Note: the PDK is modified. The flow below ran on ASAP7 with modified .lib files, in which the cells' delays, pin capacitances and power were randomly rescaled. The results are therefore not those of the original ASAP7. The other PDK files (.lef, .gds, wire RC) are unchanged.

### config.mk
export PLATFORM = asap7
export DESIGN_NAME = mem_bus_master
export DESIGN_NICKNAME = d
export VERILOG_FILES = /design/src/rtl/mem_bus_pkg.sv /design/src/rtl/bus_timeout_ctr.sv /design/src/rtl/mem_bus_master.sv
export SDC_FILE = /design/constraint.sdc
export NUM_CORES = 1
export LEC_CHECK = 0
export BC_NLDM_LIB_FILES = /design/modified/asap7sc7p5t_AO_RVT_FF_nldm_211120.lib /design/modified/asap7sc7p5t_INVBUF_RVT_FF_nldm_220122.lib /design/modified/asap7sc7p5t_OA_RVT_FF_nldm_211120.lib /design/modified/asap7sc7p5t_SIMPLE_RVT_FF_nldm_211120.lib /design/modified/asap7sc7p5t_SEQ_RVT_FF_nldm_220123.lib
export BUFFER_PORTS_ARGS = -buffer_cell BUFx4_ASAP7_75t_R
export CAP_MARGIN = 20
export CORE_ASPECT_RATIO = 0.75
export CORE_MARGIN = 2
export CORE_UTILIZATION = 38
export CORNER = BC
export DETAILED_ROUTE_END_ITERATION = 6
export HOLD_SLACK_MARGIN = 12.0
export SETUP_SLACK_MARGIN = 5.0
export SYNTH_ARGS = -nofsm -noshare
export SYNTH_HDL_FRONTEND = slang
export SYNTH_SLANG_ARGS = --single-unit
### constraint.sdc
# times in ps, capacitances in fF
create_clock -name clk -period 550 [get_ports clk]
set_input_delay 110 -clock clk [delete_from_list [all_inputs] [get_ports clk]]
set_output_delay 110 -clock clk [all_outputs]
set_load 0.5 [all_outputs]
### src/rtl/mem_bus_pkg.sv
// Shared types for the CPU-side memory bus master.
// Holds FSM state encoding, response error codes and width defaults.
package mem_bus_pkg;

  localparam int ADDR_W_DEF = 32;
  localparam int DATA_W_DEF = 16;

  typedef enum logic [2:0] {
    IDLE,
    ISSUE_LO,
    WAIT_LO,
    ISSUE_HI,
    WAIT_HI,
    RESP
  } state_t;

  typedef enum logic [1:0] {
    ERR_OK      = 2'b00,
    ERR_BP      = 2'b01,
    ERR_TIMEOUT = 2'b10
  } err_t;

endpackage

### src/rtl/bus_timeout_ctr.sv
// Per-beat not-ready wait counter for the memory bus master.
// expired flags the TIMEOUT-th consecutive not-ready cycle of a beat.
module bus_timeout_ctr #(
  parameter int TIMEOUT = 255
) (
  input  logic clk,
  input  logic rst,
  input  logic clear,
  input  logic enable,
  output logic expired
);

  localparam int CW = (TIMEOUT < 2) ? 1 : $clog2(TIMEOUT);
  localparam logic [CW-1:0] LAST = CW'(TIMEOUT - 1);

  logic [CW-1:0] count;

  always_ff @(posedge clk or negedge rst) begin
    if (!rst) begin
      count <= '0;
    end else if (clear) begin
      count <= '0;
    end else if (enable) begin
      count <= count + CW'(1);
    end
  end

  assign expired = enable && (count == LAST);

endmodule

### src/rtl/mem_bus_master.sv
// CPU load/store master issuing one or two beats to a simple memory bus.
// Handles wait states, per-beat timeout and responder breakpoints.
module mem_bus_master
  import mem_bus_pkg::*;
#(
  parameter int ADDR_W  = ADDR_W_DEF,
  parameter int DATA_W  = DATA_W_DEF,
  parameter int TIMEOUT = 255
) (
  input  logic                clk,
  input  logic                rst,
  input  logic                req_valid,
  output logic                req_ready,
  input  logic                req_write,
  input  logic                req_wide,
  input  logic [ADDR_W-1:0]   req_addr,
  input  logic [2*DATA_W-1:0] req_wdata,
  output logic                rsp_valid,
  output logic [2*DATA_W-1:0] rsp_rdata,
  output logic [1:0]          rsp_err,
  output logic [ADDR_W-1:0]   bus_addr,
  output logic [DATA_W-1:0]   bus_wdata,
  output logic                bus_we,
  output logic                bus_re,
  input  logic [DATA_W-1:0]   bus_rdata,
  input  logic                bus_ready,
  input  logic                bus_bp
);

  state_t state, stateNext;

  logic [ADDR_W-1:0]   addrQ;
  logic [2*DATA_W-1:0] wdataQ;
  logic                writeQ;
  logic                wideQ;
  logic [2*DATA_W-1:0] rdataQ;
  err_t                errQ;

  logic accept;
  logic issue;
  logic waitSt;
  logic hiBeat;
  logic expired;

  assign accept = (state == IDLE) && req_valid;
  assign issue  = (state == ISSUE_LO) || (state == ISSUE_HI);
  assign waitSt = (state == WAIT_LO) || (state == WAIT_HI);
  assign hiBeat = (state == ISSUE_HI) || (state == WAIT_HI);

  bus_timeout_ctr #(
    .TIMEOUT(TIMEOUT)
  ) u_timeout (
    .clk    (clk),
    .rst    (rst),
    .clear  (!waitSt),
    .enable (waitSt && !bus_ready),
    .expired(expired)
  );

  always_ff @(posedge clk or negedge rst) begin
    if (!rst) begin
      state <= IDLE;
    end else begin
      state <= stateNext;
    end
  end

  always_comb begin
    stateNext = state;
    unique case (state)
      IDLE: begin
        if (req_valid) stateNext = ISSUE_LO;
      end
      ISSUE_LO: stateNext = WAIT_LO;
      WAIT_LO: begin
        if (expired) begin
          stateNext = RESP;
        end else if (bus_ready) begin
          // a breakpoint on the low beat suppresses the high beat
          stateNext = (wideQ && errQ == ERR_OK) ? ISSUE_HI : RESP;
        end
      end
      ISSUE_HI: stateNext = WAIT_HI;
      WAIT_HI: begin
        if (expired || bus_ready) stateNext = RESP;
      end
      RESP: stateNext = IDLE;
      default: stateNext = IDLE;
    endcase
  end

  always_ff @(posedge clk or negedge rst) begin
    if (!rst) begin
      addrQ  <= '0;
      wdataQ <= '0;
      writeQ <= 1'b0;
      wideQ  <= 1'b0;
      rdataQ <= '0;
      errQ   <= ERR_OK;
    end else begin
      if (accept) begin
        addrQ  <= req_addr;
        wdataQ <= req_wdata;
        writeQ <= req_write;
        wideQ  <= req_wide;
        rdataQ <= '0;
        errQ   <= ERR_OK;
      end
      if (issue && bus_bp) errQ <= ERR_BP;
      if (waitSt && expired) begin
        errQ <= ERR_TIMEOUT;
      end else if (waitSt && bus_ready && !writeQ) begin
        if (hiBeat) rdataQ[DATA_W +: DATA_W] <= bus_rdata;
        else        rdataQ[0 +: DATA_W]      <= bus_rdata;
      end
    end
  end

  always_comb begin
    req_ready = (state == IDLE);
    rsp_valid = (state == RESP);
    rsp_rdata = rdataQ;
    rsp_err   = errQ;
    bus_addr  = '0;
    bus_wdata = '0;
    bus_re    = 1'b0;
    bus_we    = issue && writeQ;
    if (issue || waitSt) begin
      bus_addr  = hiBeat ? addrQ + ADDR_W'(1) : addrQ;
      bus_wdata = hiBeat ? wdataQ[DATA_W +: DATA_W] : wdataQ[0 +: DATA_W];
      bus_re    = !writeQ;
    end
  end

endmodule

### asap7_excerpts/config.mk
# Some lines of asap7/config.mk
# A value set with ?= is a default, which the design's own settings replace.
export DONT_USE_CELLS          = *x1p*_ASAP7* *xp*_ASAP7*
export DONT_USE_CELLS          += SDF* ICG*
export MIN_ROUTING_LAYER       ?= M2
export MIN_CLK_ROUTING_LAYER   ?= M4
export MAX_ROUTING_LAYER       ?= M7
### asap7_excerpts/tech.lef
# Some lines of asap7/lef/asap7_tech_1x_201209.lef
LAYER M1
  TYPE ROUTING ;
  DIRECTION VERTICAL ;
  PITCH 0.036 ;
  WIDTH 0.018 ;
END M1
LAYER M2
  TYPE ROUTING ;
  DIRECTION HORIZONTAL ;
  WIDTH 0.018 ;
  PITCH 0.045 0.036 ;
END M2
LAYER M3
  TYPE ROUTING ;
  DIRECTION VERTICAL ;
  PITCH 0.036 ;
  WIDTH 0.018 ;
END M3
LAYER M4
  TYPE ROUTING ;
  DIRECTION HORIZONTAL ;
  PITCH 0.048 ;
  WIDTH 0.024 ;
END M4
LAYER M5
  TYPE ROUTING ;
  DIRECTION VERTICAL ;
  PITCH 0.048 ;
  WIDTH 0.024 ;
END M5
LAYER M6
  TYPE ROUTING ;
  DIRECTION HORIZONTAL ;
  PITCH 0.064 ;
  WIDTH 0.032 ;
END M6
LAYER M7
  TYPE ROUTING ;
  DIRECTION VERTICAL ;
  PITCH 0.064 ;
  WIDTH 0.032 ;
  TYPE ROUTING ;
  DIRECTION VERTICAL ;
END M7
# Some lines of asap7/lef/asap7sc7p5t_28_R_1x_220121a.lef
SITE asap7sc7p5t
  CLASS CORE ;
  SIZE 0.054 BY 0.270 ;
END asap7sc7p5t
### asap7_excerpts/setRC.tcl
# Some lines of asap7/setRC.tcl
# Resistance in kohm and capacitance in fF, per um of wire. Final timing uses extracted values instead.
set_layer_rc -layer M2 -resistance 4.62311E-02 -capacitance 1.84542E-01
set_layer_rc -layer M3 -resistance 3.63251E-02 -capacitance 1.53955E-01
set_layer_rc -layer M4 -resistance 2.03083E-02 -capacitance 1.89434E-01
set_layer_rc -layer M5 -resistance 1.93005E-02 -capacitance 1.71593E-01
set_layer_rc -layer M6 -resistance 1.18619E-02 -capacitance 1.76146E-01
set_layer_rc -layer M7 -resistance 1.25311E-02 -capacitance 1.47030E-01
set_wire_rc -signal -resistance 3.23151E-02 -capacitance 1.73323E-01
set_wire_rc -clock -resistance 5.13971E-02 -capacitance 1.44549E-01
### asap7_excerpts/modified/cells.lib
/* modified .lib (not the original values) */
/* Excerpt of the modified library that the flow read. Cells: for some kinds of gate, the type with
   the most instances after synthesis. Some cells of the worst setup path after synthesis are
   included. Some of that path's arcs have their delay table, with only the index points near the
   path's slews and loads. Of an arc's conditions, only those that set its delay on the path are
   kept. The other tables are samples, cut to their first index points. Units and nominal
   conditions, the same in each file, are given once. Other cells, attributes and tables are
   omitted. */
/* /design/modified/asap7sc7p5t_AO_RVT_FF_nldm_211120.lib (modified) */
library (asap7sc7p5t_AO_RVT_FF_nldm_211120) {
  delay_model : table_lookup;
  capacitive_load_unit (1,ff);
  leakage_power_unit : "1pW";
  time_unit : "1ps";
  voltage_unit : "1V";
  nom_voltage : 0.77;
  lu_table_template (delay_template_7x7_x1) {
    variable_1 : input_net_transition;
    variable_2 : total_output_net_capacitance;
  }
  power_lut_template (power_template_7x7_x1) {
    variable_1 : input_transition_time;
    variable_2 : total_output_net_capacitance;
  }
  cell (AO21x1_ASAP7_75t_R) {
    area : 0.08748;
    leakage_power () {
      value : 184.534;
    }
    pin (Y) {
      direction : output;
      function : "(A1 * A2) + (B)";
      max_capacitance : 46.08;
      timing () {
        related_pin : "B";
        timing_sense : positive_unate;
        timing_type : combinational;
        when : "(!A1 * A2)";
        cell_fall (delay_template_7x7_x1) {
          index_1 ("40, 80, 160");
          index_2 ("1.44, 2.88, 5.76");
          values ( \
            "40.0618, 46.6227, 58.429", \
            "48.3871, 55.1663, 67.2096", \
            "61.5133, 68.5881, 80.7991" \
          );
        }
      }
      internal_power () {
        related_pin : "B";
        when : "(!A1 * !A2)";
        rise_power (power_template_7x7_x1) {
          index_1 ("5, 10, 20");
          index_2 ("0.72, 1.44");
          values ( \
            "0.185599, 0.19433", \
            "0.176687, 0.183872", \
            "0.171469, 0.177982" \
          );
        }
      }
    }
    pin (A1) {
      direction : input;
      capacitance : 0.79981;
    }
    pin (A2) {
      direction : input;
      capacitance : 0.818083;
    }
    pin (B) {
      direction : input;
      capacitance : 0.818457;
    }
  }
}
/* /design/modified/asap7sc7p5t_INVBUF_RVT_FF_nldm_220122.lib (modified) */
library (asap7sc7p5t_INVBUF_RVT_FF_nldm_211120) {
  lu_table_template (delay_template_7x7_x1) {
    variable_1 : input_net_transition;
    variable_2 : total_output_net_capacitance;
  }
  cell (BUFx2_ASAP7_75t_R) {
    area : 0.0729;
    leakage_power () {
      value : 164.39;
    }
    pin (Y) {
      direction : output;
      function : "A";
      max_capacitance : 92.16;
    }
    pin (A) {
      direction : input;
      capacitance : 0.628976;
    }
  }
  cell (BUFx3_ASAP7_75t_R) {
    area : 0.08748;
    pin (Y) {
      direction : output;
      function : "A";
      max_capacitance : 92.16;
      timing () {
        related_pin : "A";
        timing_sense : positive_unate;
        timing_type : combinational;
        cell_fall (delay_template_7x7_x1) {
          index_1 ("40, 80");
          index_2 ("5.76, 11.52, 23.04");
          values ( \
            "30.4535, 36.1948, 46.8718", \
            "38.3702, 44.2461, 55.0053" \
          );
        }
      }
    }
    pin (A) {
      direction : input;
      capacitance : 0.755929;
    }
  }
  cell (INVx1_ASAP7_75t_R) {
    area : 0.04374;
    leakage_power () {
      value : 84.1498;
    }
    pin (Y) {
      direction : output;
      function : "!A";
      max_capacitance : 46.08;
      timing () {
        related_pin : "A";
        timing_sense : negative_unate;
        timing_type : combinational;
        cell_rise (delay_template_7x7_x1) {
          index_1 ("5, 10, 20");
          index_2 ("0.72, 1.44, 2.88");
          values ( \
            "5.50842, 7.60293, 11.7043", \
            "7.07598, 9.38648, 13.4694", \
            "9.29438, 12.3634, 17.1995" \
          );
        }
      }
    }
    pin (A) {
      direction : input;
      capacitance : 0.724739;
    }
  }
}
/* /design/modified/asap7sc7p5t_OA_RVT_FF_nldm_211120.lib (modified) */
library (asap7sc7p5t_OA_RVT_FF_nldm_211120) {
  lu_table_template (delay_template_7x7_x1) {
    variable_1 : input_net_transition;
    variable_2 : total_output_net_capacitance;
  }
  cell (OA211x2_ASAP7_75t_R) {
    area : 0.11664;
    leakage_power () {
      value : 305.439;
    }
    pin (Y) {
      direction : output;
      function : "(A1 * B * C) + (A2 * B * C)";
      max_capacitance : 92.16;
    }
    pin (A1) {
      direction : input;
      capacitance : 0.746809;
    }
    pin (A2) {
      direction : input;
      capacitance : 0.787178;
    }
    pin (B) {
      direction : input;
      capacitance : 0.603083;
    }
    pin (C) {
      direction : input;
      capacitance : 0.61722;
    }
  }
  cell (OAI21x1_ASAP7_75t_R) {
    area : 0.11664;
    pin (Y) {
      direction : output;
      function : "(!A1 * !A2) + (!B)";
      max_capacitance : 46.08;
      timing () {
        related_pin : "B";
        timing_sense : negative_unate;
        timing_type : combinational;
        when : "(!A1 * A2)";
        cell_rise (delay_template_7x7_x1) {
          index_1 ("10, 20, 40, 80");
          index_2 ("0.72, 1.44");
          values ( \
            "6.92443, 8.493", \
            "9.01105, 11.1446", \
            "11.8435, 14.7448", \
            "15.8494, 19.6602" \
          );
        }
      }
    }
    pin (A1) {
      direction : input;
      capacitance : 1.71011;
    }
    pin (A2) {
      direction : input;
      capacitance : 1.48891;
    }
    pin (B) {
      direction : input;
      capacitance : 1.90287;
    }
  }
}
/* /design/modified/asap7sc7p5t_SIMPLE_RVT_FF_nldm_211120.lib (modified) */
library (asap7sc7p5t_SIMPLE_RVT_FF_nldm_250407) {
  lu_table_template (delay_template_7x7) {
    variable_1 : input_net_transition;
    variable_2 : total_output_net_capacitance;
  }
  power_lut_template (power_template_7x7) {
    variable_1 : input_transition_time;
    variable_2 : total_output_net_capacitance;
  }
  cell (AND3x1_ASAP7_75t_R) {
    area : 0.08748;
    cell_leakage_power : 119.937;
    leakage_power () {
      value : 119.937;
    }
    pin (Y) {
      direction : output;
      function : "(A * B * C)";
      max_capacitance : 46.08;
      timing () {
        related_pin : "A";
        timing_sense : positive_unate;
        timing_type : combinational;
        cell_rise (delay_template_7x7) {
          index_1 ("5, 10, 20");
          index_2 ("0.72, 1.44");
          values ( \
            "24.2119, 28.147", \
            "26.1422, 30.0553", \
            "29.9684, 33.9021" \
          );
        }
      }
      internal_power () {
        related_pin : "C";
        rise_power (power_template_7x7) {
          index_1 ("5, 10");
          index_2 ("0.72, 1.44");
          values ( \
            "0.322291, 0.331044", \
            "0.312788, 0.321446" \
          );
        }
      }
    }
    pin (A) {
      direction : input;
      capacitance : 0.921184;
    }
    pin (B) {
      direction : input;
      capacitance : 0.86355;
    }
    pin (C) {
      direction : input;
      capacitance : 0.910038;
    }
  }
  cell (NAND2x1_ASAP7_75t_R) {
    area : 0.08748;
    cell_leakage_power : 99.311;
    leakage_power () {
      value : 99.311;
    }
    pin (Y) {
      direction : output;
      function : "(!A) + (!B)";
      max_capacitance : 46.08;
      timing () {
        related_pin : "A";
        timing_sense : negative_unate;
        timing_type : combinational;
        cell_rise (delay_template_7x7) {
          index_1 ("5, 10");
          index_2 ("0.72, 1.44, 2.88");
          values ( \
            "8.37534, 10.5378, 14.7412", \
            "10.1455, 12.3209, 16.5529" \
          );
        }
      }
    }
    pin (A) {
      direction : input;
      capacitance : 1.57531;
    }
    pin (B) {
      direction : input;
      capacitance : 1.5776;
    }
  }
  cell (NOR2x1_ASAP7_75t_R) {
    area : 0.08748;
    cell_leakage_power : 100.003;
    leakage_power () {
      value : 100.003;
    }
    pin (Y) {
      direction : output;
      function : "(!A * !B)";
      max_capacitance : 46.08;
      timing () {
        related_pin : "A";
        timing_sense : negative_unate;
        timing_type : combinational;
        cell_rise (delay_template_7x7) {
          index_1 ("5, 10, 20");
          index_2 ("0.72, 1.44");
          values ( \
            "10.8458, 13.8654", \
            "12.7939, 15.91", \
            "15.3038, 19.0189" \
          );
        }
      }
    }
    pin (A) {
      direction : input;
      capacitance : 1.20928;
    }
    pin (B) {
      direction : input;
      capacitance : 1.22565;
    }
  }
  cell (OR3x1_ASAP7_75t_R) {
    area : 0.08748;
    pin (Y) {
      direction : output;
      function : "(A) + (B) + (C)";
      max_capacitance : 46.08;
      timing () {
        related_pin : "C";
        timing_sense : positive_unate;
        timing_type : combinational;
        cell_fall (delay_template_7x7) {
          index_1 ("40, 80");
          index_2 ("2.88, 5.76, 11.52");
          values ( \
            "52.9674, 65.4131, 88.2225", \
            "59.9718, 72.6864, 95.7018" \
          );
        }
      }
    }
    pin (A) {
      direction : input;
      capacitance : 0.895562;
    }
    pin (B) {
      direction : input;
      capacitance : 0.840066;
    }
    pin (C) {
      direction : input;
      capacitance : 0.885387;
    }
  }
  cell (OR4x1_ASAP7_75t_R) {
    area : 0.10206;
    cell_leakage_power : 117.459;
    leakage_power () {
      value : 117.459;
    }
    pin (Y) {
      direction : output;
      function : "(A) + (B) + (C) + (D)";
      max_capacitance : 46.08;
    }
    pin (A) {
      direction : input;
      capacitance : 0.899994;
    }
    pin (B) {
      direction : input;
      capacitance : 0.840694;
    }
    pin (C) {
      direction : input;
      capacitance : 0.838898;
    }
    pin (D) {
      direction : input;
      capacitance : 0.863707;
    }
  }
  cell (TIEHIx1_ASAP7_75t_R) {
    area : 0.04374;
    cell_leakage_power : 1.44429;
    leakage_power () {
      value : 1.44429;
    }
    pin (H) {
      direction : output;
      function : "1";
    }
  }
  cell (XOR2x2_ASAP7_75t_R) {
    area : 0.16038;
    cell_leakage_power : 406.918;
    leakage_power () {
      value : 406.918;
    }
    pin (Y) {
      direction : output;
      function : "(A * !B) + (!A * B)";
      max_capacitance : 92.16;
      timing () {
        related_pin : "A";
        timing_sense : non_unate;
        timing_type : combinational;
        cell_rise (delay_template_7x7) {
          index_1 ("5, 10, 20");
          index_2 ("1.44, 2.88");
          values ( \
            "31.9204, 35.4929", \
            "33.948, 37.5262", \
            "37.4744, 41.0555" \
          );
        }
      }
    }
    pin (A) {
      direction : input;
      capacitance : 1.04562;
    }
    pin (B) {
      direction : input;
      capacitance : 1.13583;
    }
  }
}
/* /design/modified/asap7sc7p5t_SEQ_RVT_FF_nldm_220123.lib (modified) */
library (asap7sc7p5t_SEQ_RVT_FF_nldm_220123) {
  lu_table_template (delay_template_7x7) {
    variable_1 : input_net_transition;
    variable_2 : total_output_net_capacitance;
  }
  power_lut_template (passive_power_template_7x1) {
    variable_1 : input_transition_time;
  }
  cell (DFFASRHQNx1_ASAP7_75t_R) {
    area : 0.37908;
    leakage_power () {
      value : 497.651;
    }
    pin (QN) {
      direction : output;
      function : "IQN";
      max_capacitance : 46.08;
      timing () {
        related_pin : "CLK";
        timing_sense : non_unate;
        timing_type : rising_edge;
        cell_fall (delay_template_7x7) {
          index_1 ("5, 10, 20");
          index_2 ("1.44, 2.88, 5.76, 11.52");
          values ( \
            "47.3156, 54.7052, 65.9762, 84.1531", \
            "49.1141, 56.5046, 67.7721, 85.9483", \
            "52.3855, 59.7859, 71.0541, 89.2271" \
          );
        }
      }
    }
    pin (CLK) {
      direction : input;
      capacitance : 0.608814;
      internal_power () {
        when : "(!D * !RESETN * !SETN * !QN)";
        rise_power (passive_power_template_7x1) {
          index_1 ("5, 10, 20");
          values ( \
            "0.42816, 0.421965, 0.415964" \
          );
        }
      }
    }
    pin (D) {
      direction : input;
      capacitance : 0.754349;
    }
    pin (RESETN) {
      direction : input;
      capacitance : 0.97152;
    }
    pin (SETN) {
      direction : input;
      capacitance : 1.409;
    }
    ff (IQN,IQNN) {
      clear : "!SETN";
      clocked_on : "CLK";
      next_state : "!D";
      preset : "!RESETN";
    }
  }
}
# results with the modified .lib
After elaboration in Yosys (flattened, before gate mapping)
Cells that the tools add are included.
{"block": "totals", "ff_bits": 111, "out_inout_bits": 86, "in_bits": 87, "rom_bits": 0, "latch_bits": 0, "ramBits": 0, "n_memories": 0}
{"block": "op_classes", "n_bitwise": 0, "magnitude_cmp": 0, "add_sub_neg": 2, "n_mul": 0, "n_reduce_logical": 20, "eq_ne": 10, "shifts": 0, "div": 0, "mux": 21}
{"operator": "32-bit 2-to-1 mux", "n": 5}
{"operator": "16-bit 2-to-1 mux", "n": 4}
{"operator": "32-bit by 1-bit adder with 32-bit output, second input constant", "n": 1}
{"operator": "8-bit 2-to-1 mux", "n": 2}
{"operator": "3-bit 2-to-1 mux", "n": 5}
{"operator": "3-bit case mux with 5 select lines", "n": 1}
{"operator": "1-bit logical AND", "n": 9}
{"operator": "8-bit by 1-bit adder with 8-bit output, second input constant", "n": 1}
{"operator": "8-bit equality test, second input constant", "n": 1}
{"operator": "3-bit by 2-bit equality test with 1-bit output, second input constant", "n": 2}
{"operator": "3-bit equality test, second input constant", "n": 2}
{"operator": "2-bit 2-to-1 mux", "n": 3}
{"operator": "1-bit logical OR", "n": 5}
{"operator": "2-bit by 1-bit != test with 1-bit output, second input constant", "n": 2}
{"operator": "3-bit by 1-bit equality test with 1-bit output, second input constant", "n": 1}
{"operator": "3-bit zero test", "n": 1}
{"operator": "3-bit != test, second input constant", "n": 1}
{"operator": "3-bit AND reduction", "n": 1}
{"operator": "3-bit nonzero test", "n": 1}
{"operator": "1-bit zero test", "n": 2}
{"operator": "2-bit zero test", "n": 1}
{"operator": "2-bit != test, second input constant", "n": 1}
{"operator": "1-bit 2-to-1 mux", "n": 1}

Longest topological paths before layout
{"block": "depth", "depth_word": 7, "mapped_depth": 8, "mapped_depth_nobuf": 5}

Cells and area by module
A second synthesis with hierarchy kept.
{"block": "hier_totals", "hier_cells": 629, "hier_area_um2": 88.719}
{"mod": "mem_bus_master", "seq_area_each_um2": 39.045, "n_inst": 1, "area_per_inst_um2": 82.712, "cells_each": 589}
{"mod": "bus_timeout_ctr", "seq_area_each_um2": 3.033, "n_inst": 1, "area_per_inst_um2": 6.007, "cells_each": 40}

Worst setup path after synthesis
No wires, ideal clock.
{"block": "synth_timing", "path_kind": "register to output", "from": "reg addrQ[2]", "to": "out bus_addr[27]", "path_slack_ps": 75.2, "path_buffers": 1, "path_stages_with_launch": 7, "arrival_ps": 364.8, "required_ps": 440.0, "path_cell_list": "DFFASRHQNx1 OR5x1 OR3x1 AO21x1 BUFx3 OR5x1 OAI21x1"}
{"block": "synth_via", "elab_chain_len": 3}
{"item": "start: declaration", "line_no": "mem_bus_master.sv:32", "text": "logic [ADDR_W-1:0] addrQ;"}
{"item": "start signal: assignment", "line_no": "mem_bus_master.sv:102", "text": "addrQ <= req_addr;"}
{"item": "32-bit by 1-bit adder with 32-bit output", "line_no": "mem_bus_master.sv:129", "text": "bus_addr = hiBeat ? addrQ + ADDR_W'(1) : addrQ;"}
{"item": "32-bit 2-to-1 mux", "line_no": "mem_bus_master.sv:129"}
{"item": "32-bit 2-to-1 mux", "line_no": "mem_bus_master.sv:128", "text": "if (issue || waitSt) begin"}
{"item": "end: declaration", "line_no": "mem_bus_master.sv:21", "text": "output logic [ADDR_W-1:0] bus_addr,"}
No other way between the ends.

Worst setup path in the final report
{"block": "layout_timing", "from": "reg addrQ[13]", "to": "out bus_addr[27]"}
The elaborated chain is that of the path after synthesis.

The excerpt's cells in the synthesized netlist
{"cell": "DFFASRHQNx1", "n": 111, "total_area_um2": 42.078}
{"cell": "AO21x1", "n": 81, "total_area_um2": 7.086}
{"cell": "INVx1", "n": 78, "total_area_um2": 3.412}
{"cell": "AND3x1", "n": 58, "total_area_um2": 5.074}
{"cell": "NOR2x1", "n": 49, "total_area_um2": 4.287}
{"cell": "BUFx2", "n": 43, "total_area_um2": 3.135}
{"cell": "NAND2x1", "n": 24, "total_area_um2": 2.100}
{"cell": "OA211x2", "n": 23, "total_area_um2": 2.683}
{"cell": "OAI21x1", "n": 18, "total_area_um2": 2.100}
{"cell": "OR4x1", "n": 17, "total_area_um2": 1.735}
{"cell": "OR3x1", "n": 15, "total_area_um2": 1.312}
{"cell": "XOR2x2", "n": 6, "total_area_um2": 0.962}
{"cell": "BUFx3", "n": 4, "total_area_um2": 0.350}
{"cell": "TIEHIx1", "n": 1, "total_area_um2": 0.044}
{"cell": "other types (21)", "n": 96, "total_area_um2": 11.766}
{"cell": "all cells", "n": 624, "total_area_um2": 88.122}

Worst setup path after synthesis, arc by arc
No wires, ideal clock.
{"block": "synth_launch", "path_kind": "register to output", "launch_clock_arrival_ps": 0.0}
{"cell": "DFFASRHQNx1", "pins": "CLK -> QN", "edges": "rise -> fall", "input_transition_ps": 0.0, "fanout": 5, "load_fF": 5.55, "cell_delay_ps": 63.4}
{"cell": "OR5x1", "pins": "C -> Y", "edges": "fall -> fall", "input_transition_ps": 46.2, "fanout": 3, "load_fF": 3.21, "cell_delay_ps": 76.3}
{"cell": "OR3x1", "pins": "C -> Y", "edges": "fall -> fall", "input_transition_ps": 40.9, "fanout": 4, "load_fF": 4.08, "cell_delay_ps": 58.3}
{"cell": "AO21x1", "pins": "B -> Y", "edges": "fall -> fall", "input_transition_ps": 41.6, "fanout": 6, "load_fF": 4.96, "cell_delay_ps": 55.5}
{"cell": "BUFx3", "pins": "A -> Y", "edges": "fall -> fall", "input_transition_ps": 46.6, "fanout": 10, "load_fF": 11.74, "cell_delay_ps": 37.7}
{"cell": "OR5x1", "pins": "C -> Y", "edges": "fall -> fall", "input_transition_ps": 27.2, "fanout": 1, "load_fF": 1.90, "cell_delay_ps": 63.9}
{"cell": "OAI21x1", "pins": "B -> Y", "edges": "fall -> rise", "input_transition_ps": 30.6, "fanout": 1, "load_fF": 0.50, "cell_delay_ps": 9.7}
{"block": "synth_path_end", "arrival_ps": 364.8, "required_ps": 440.0, "path_slack_ps": 75.2}

# results with the modified .lib
==> results.yml <==
status:
  run_status: "complete, no violations"
route:
  dr.pass1.iters: 4
  wl_mm: 2.46
  dr_total_vias: 7040
  drc: 0
  ant_nets: 0
  viasPerCell: 6.95
  wl_per_cell_um: 2.43
  drt_iter0_drc: 145
job:
  cap_violations: 0
worst_setup_path:
  path_buf_inv: 1
  critPathMaxStageDelay_ps: 73
  crit_family: "simple AND/OR/NAND/NOR gates"
  worstPathArrival_ps: 427
  cp_max_fo: 4
  start_kind: "flip-flop"
  worstSetupPathType: "flip-flop to output pin"
  crit_slowest_cell: "OR5x2"
  r2r_setup_slack_ps: 112
  required_ps: 440
  setup.worst_path.end_class: "output pin"
  cp_cell_sequence: "OR4x1 -> OR5x2 -> OR4x2 -> OR5x1 -> OAI21x1 -> BUFx4"
clocking:
  ctsHoldBuffers: 0
  clock_path_buffers: 2
  clk_pin_slew_ps: 33
  cts_sinks: 111
  clk_latency_ps: 65
  cts_tree: "built"
  htree_levels: 3
  cts-root-buf: "BUFx4"
  cts_buffers: 9
final_layout:
  regArea_um2: 42.1
  area_growth_pct: 32.0
  diodes: 0
  fin_util: 0.513
  multi_input_area_um2: 39.1
  fill_cells: 1213
  fin_nets: 999
  layout-drive-gt1-share: 0.326
  fin_cells: 1013
synthesis:
  synthArstFlopShare: 1.00
  synth-seq-cells: 111
  syn_area_um2: 88.1
  synth-main-ff-cell: "DFFASRHQNx1"
  syn_avg_cell_area_um2: 0.141
  ys_seq_area_frac: 0.477
  syn_inst: 624
  yosys_warnings: 1
  ys_types: 35
grt:
  grt_pass1_vias: 6462
  grt_usage: 0.0783
  grt_start_max_net_pins: 86
  grt_pass1_wl_mm: 3.70
  gr-total-overflow: 0
placed_design:
  place.gp.congestion: 0.555
  hpwl_mm: 1.83
  place_inst: 972
  io_buffers: 172
timing:
  hold_viol: 0
  max_freq_mhz: 1860
  relSlewSlack: 0.123
  setup-tns-final_ps: 0
  max_slew.worst_pin.slew_ps: 281
  drv_slew: 0
  timing.final.crit_period_ps: 537
  setup_viol: 0
  rsz0062_at_grt: "yes"
  finClkSkew_ps: 5.93
  fin_crit_sh: 0.976
die:
  die_w_um: 21.6
  die_h_um: 17.2
  io_pins: 173
  start_util: 0.389
  die_area_um2: 371
  core_um2: 227
  num_rows: 48
min_path:
  hp-class: "flip-flop to flip-flop"
power_and_ir_drop:
  powerDensity_mw_per_mm2: 18800
  ir_worst_vdd_v: 0.00400
  leakage_uw: 0.125
  total_power_uw: 2190
Yosys cell counts (3+ instances only):
library cell,n,area share
XNOR2x2,3,0.0055
OA211x2,23,0.030
OR2x2,9,0.0089
AND4x1,3,0.0035
OR3x1,15,0.015
INVx1,78,0.039
AO21x1,81,0.080
AO22x1,32,0.048
AOI21x1,6,0.0079
BUFx2,43,0.036
OR5x1,8,0.011
NOR3x1,4,0.0073
OA21x2,5,0.0058
AND3x1,58,0.058
DFFASRHQNx1,111,0.48
XOR2x2,6,0.011
NOR2x1,49,0.049
OAI21x1,18,0.024
BUFx3,4,0.0040
NAND2x1,24,0.024
OR4x1,17,0.020
AND2x2,13,0.013
kinds of logic (layout without fill, tap and decap cells):
family                    after synthesis  in the layout  synth area share
AOI/OAI and AO/OA                     172            172             0.211
xor gates and xnor gates                9              9            0.0164
buffers and inverters                 127            310            0.0812
DFF                                   111            111             0.477
other                                   1            111          0.000496
and+or+nand+nor                       204            204             0.214
through the flow:
step / instance area (µm²) / hold WS (ps) / setup slack (ps)
2_1_floorplan: 92.9 / 62.0 / 75.2
5_1_grt: 116 / 64.1 / 2.29
6_report: 116 / 63.4 / 13.4
3_3_place_gp: 111 / 63.8 / 35.5
4_1_cts: 115 / 63.6 / 7.01
3_5_place_dp: 111 / 63.8 / 31.8
power breakdown:
group / switching (µW) / total [µW] / internal [µW]
Clock: 132 / 214 / 82.4
Combinational: 541 / 1230 / 689
Sequential: 125 / 745 / 621
Total: 797 / 2190 / 1390
placed cells by master (no fill, tap or decap), types with 2 or more instances in the layout:
cell type | synthesis | final
AOI21x1 | 6 | 6
AO21x1 | 81 | 81
DFFASRHQNx1 | 111 | 111
AO22x1 | 32 | 32
TIEHIx1 | 1 | 111
BUFx4f | 1 | 3
OAI21x1 | 18 | 18
BUFx3 | 4 | 40
AND2x4 | 0 | 2
OR3x2 | 0 | 2
BUFx6f | 1 | 3
AND4x1 | 3 | 3
OR5x1 | 8 | 8
AO211x2 | 2 | 2
XOR2x2 | 6 | 6
NAND2x1 | 24 | 24
OR2x2 | 9 | 8
OR4x1 | 17 | 17
OA211x2 | 23 | 23
INVx1 | 78 | 78
NOR2x1 | 49 | 49
NOR3x1 | 4 | 4
BUFx4 | 0 | 180
OR3x1 | 15 | 13
AND2x2 | 13 | 11
AND3x1 | 58 | 57
OA21x2 | 5 | 5
XNOR2x2 | 3 | 3
registers in the layout, summed over array words and instances, names as in the netlist:
name             flops
wideQ                1
rsp_err              2
wdataQ              32
writeQ               1
addrQ               32
state                3
u_timeout.count      8
rsp_rdata           32
area by class of cell:
class	instances	share of cell area
sequential	111	0.362
multi-input combinational	385	0.336
timing repair buffer	216	0.186
tie	111	0.0417
inverter	78	0.0293
tap	96	0.0241
clock buffer	11	0.0127
clock inverter	5	0.00840
worst paths after layout:
path | from | to | depth (start not counted)
setup / recovery | addrQ[13] | bus_addr[27] | 6
hold / removal | rsp_rdata[1] | rsp_rdata[1] | 2
setup reg to reg | state[1] | rsp_rdata[14] | 6
hold reg to reg | rsp_rdata[1] | rsp_rdata[1] | 2
max in group asynchronous | rst | wdataQ[1] | 2
min in group asynchronous | rst | addrQ[18] | 1
repair_timing:
| action | 4_1_cts | 5_1_grt |
|---|---|---|
| endpoints found under the setup margin | 22 | 20 |
| resized for setup | 3 | 4 |
| setup buffers | 11 | 14 |
| gates cloned | 0 | 0 |
| pin swaps | 3 | 5 |
routing by layer:
metal | routed length [µm] | GRT usage
M5 | 109 | 0.0249
M2 | 902 | 0.173
M6 | 0 | 0
M3 | 1130 | 0.148
M7 | 0 | 0
M4 | 316 | 0.0390
tightest hold or removal path, delay by kind of cell (launching register included):
family,cells,cell delay (ps)
compound gates,1,25
buf+inv,1,8
flops,1,49
(Power assumes the default switching activity.)
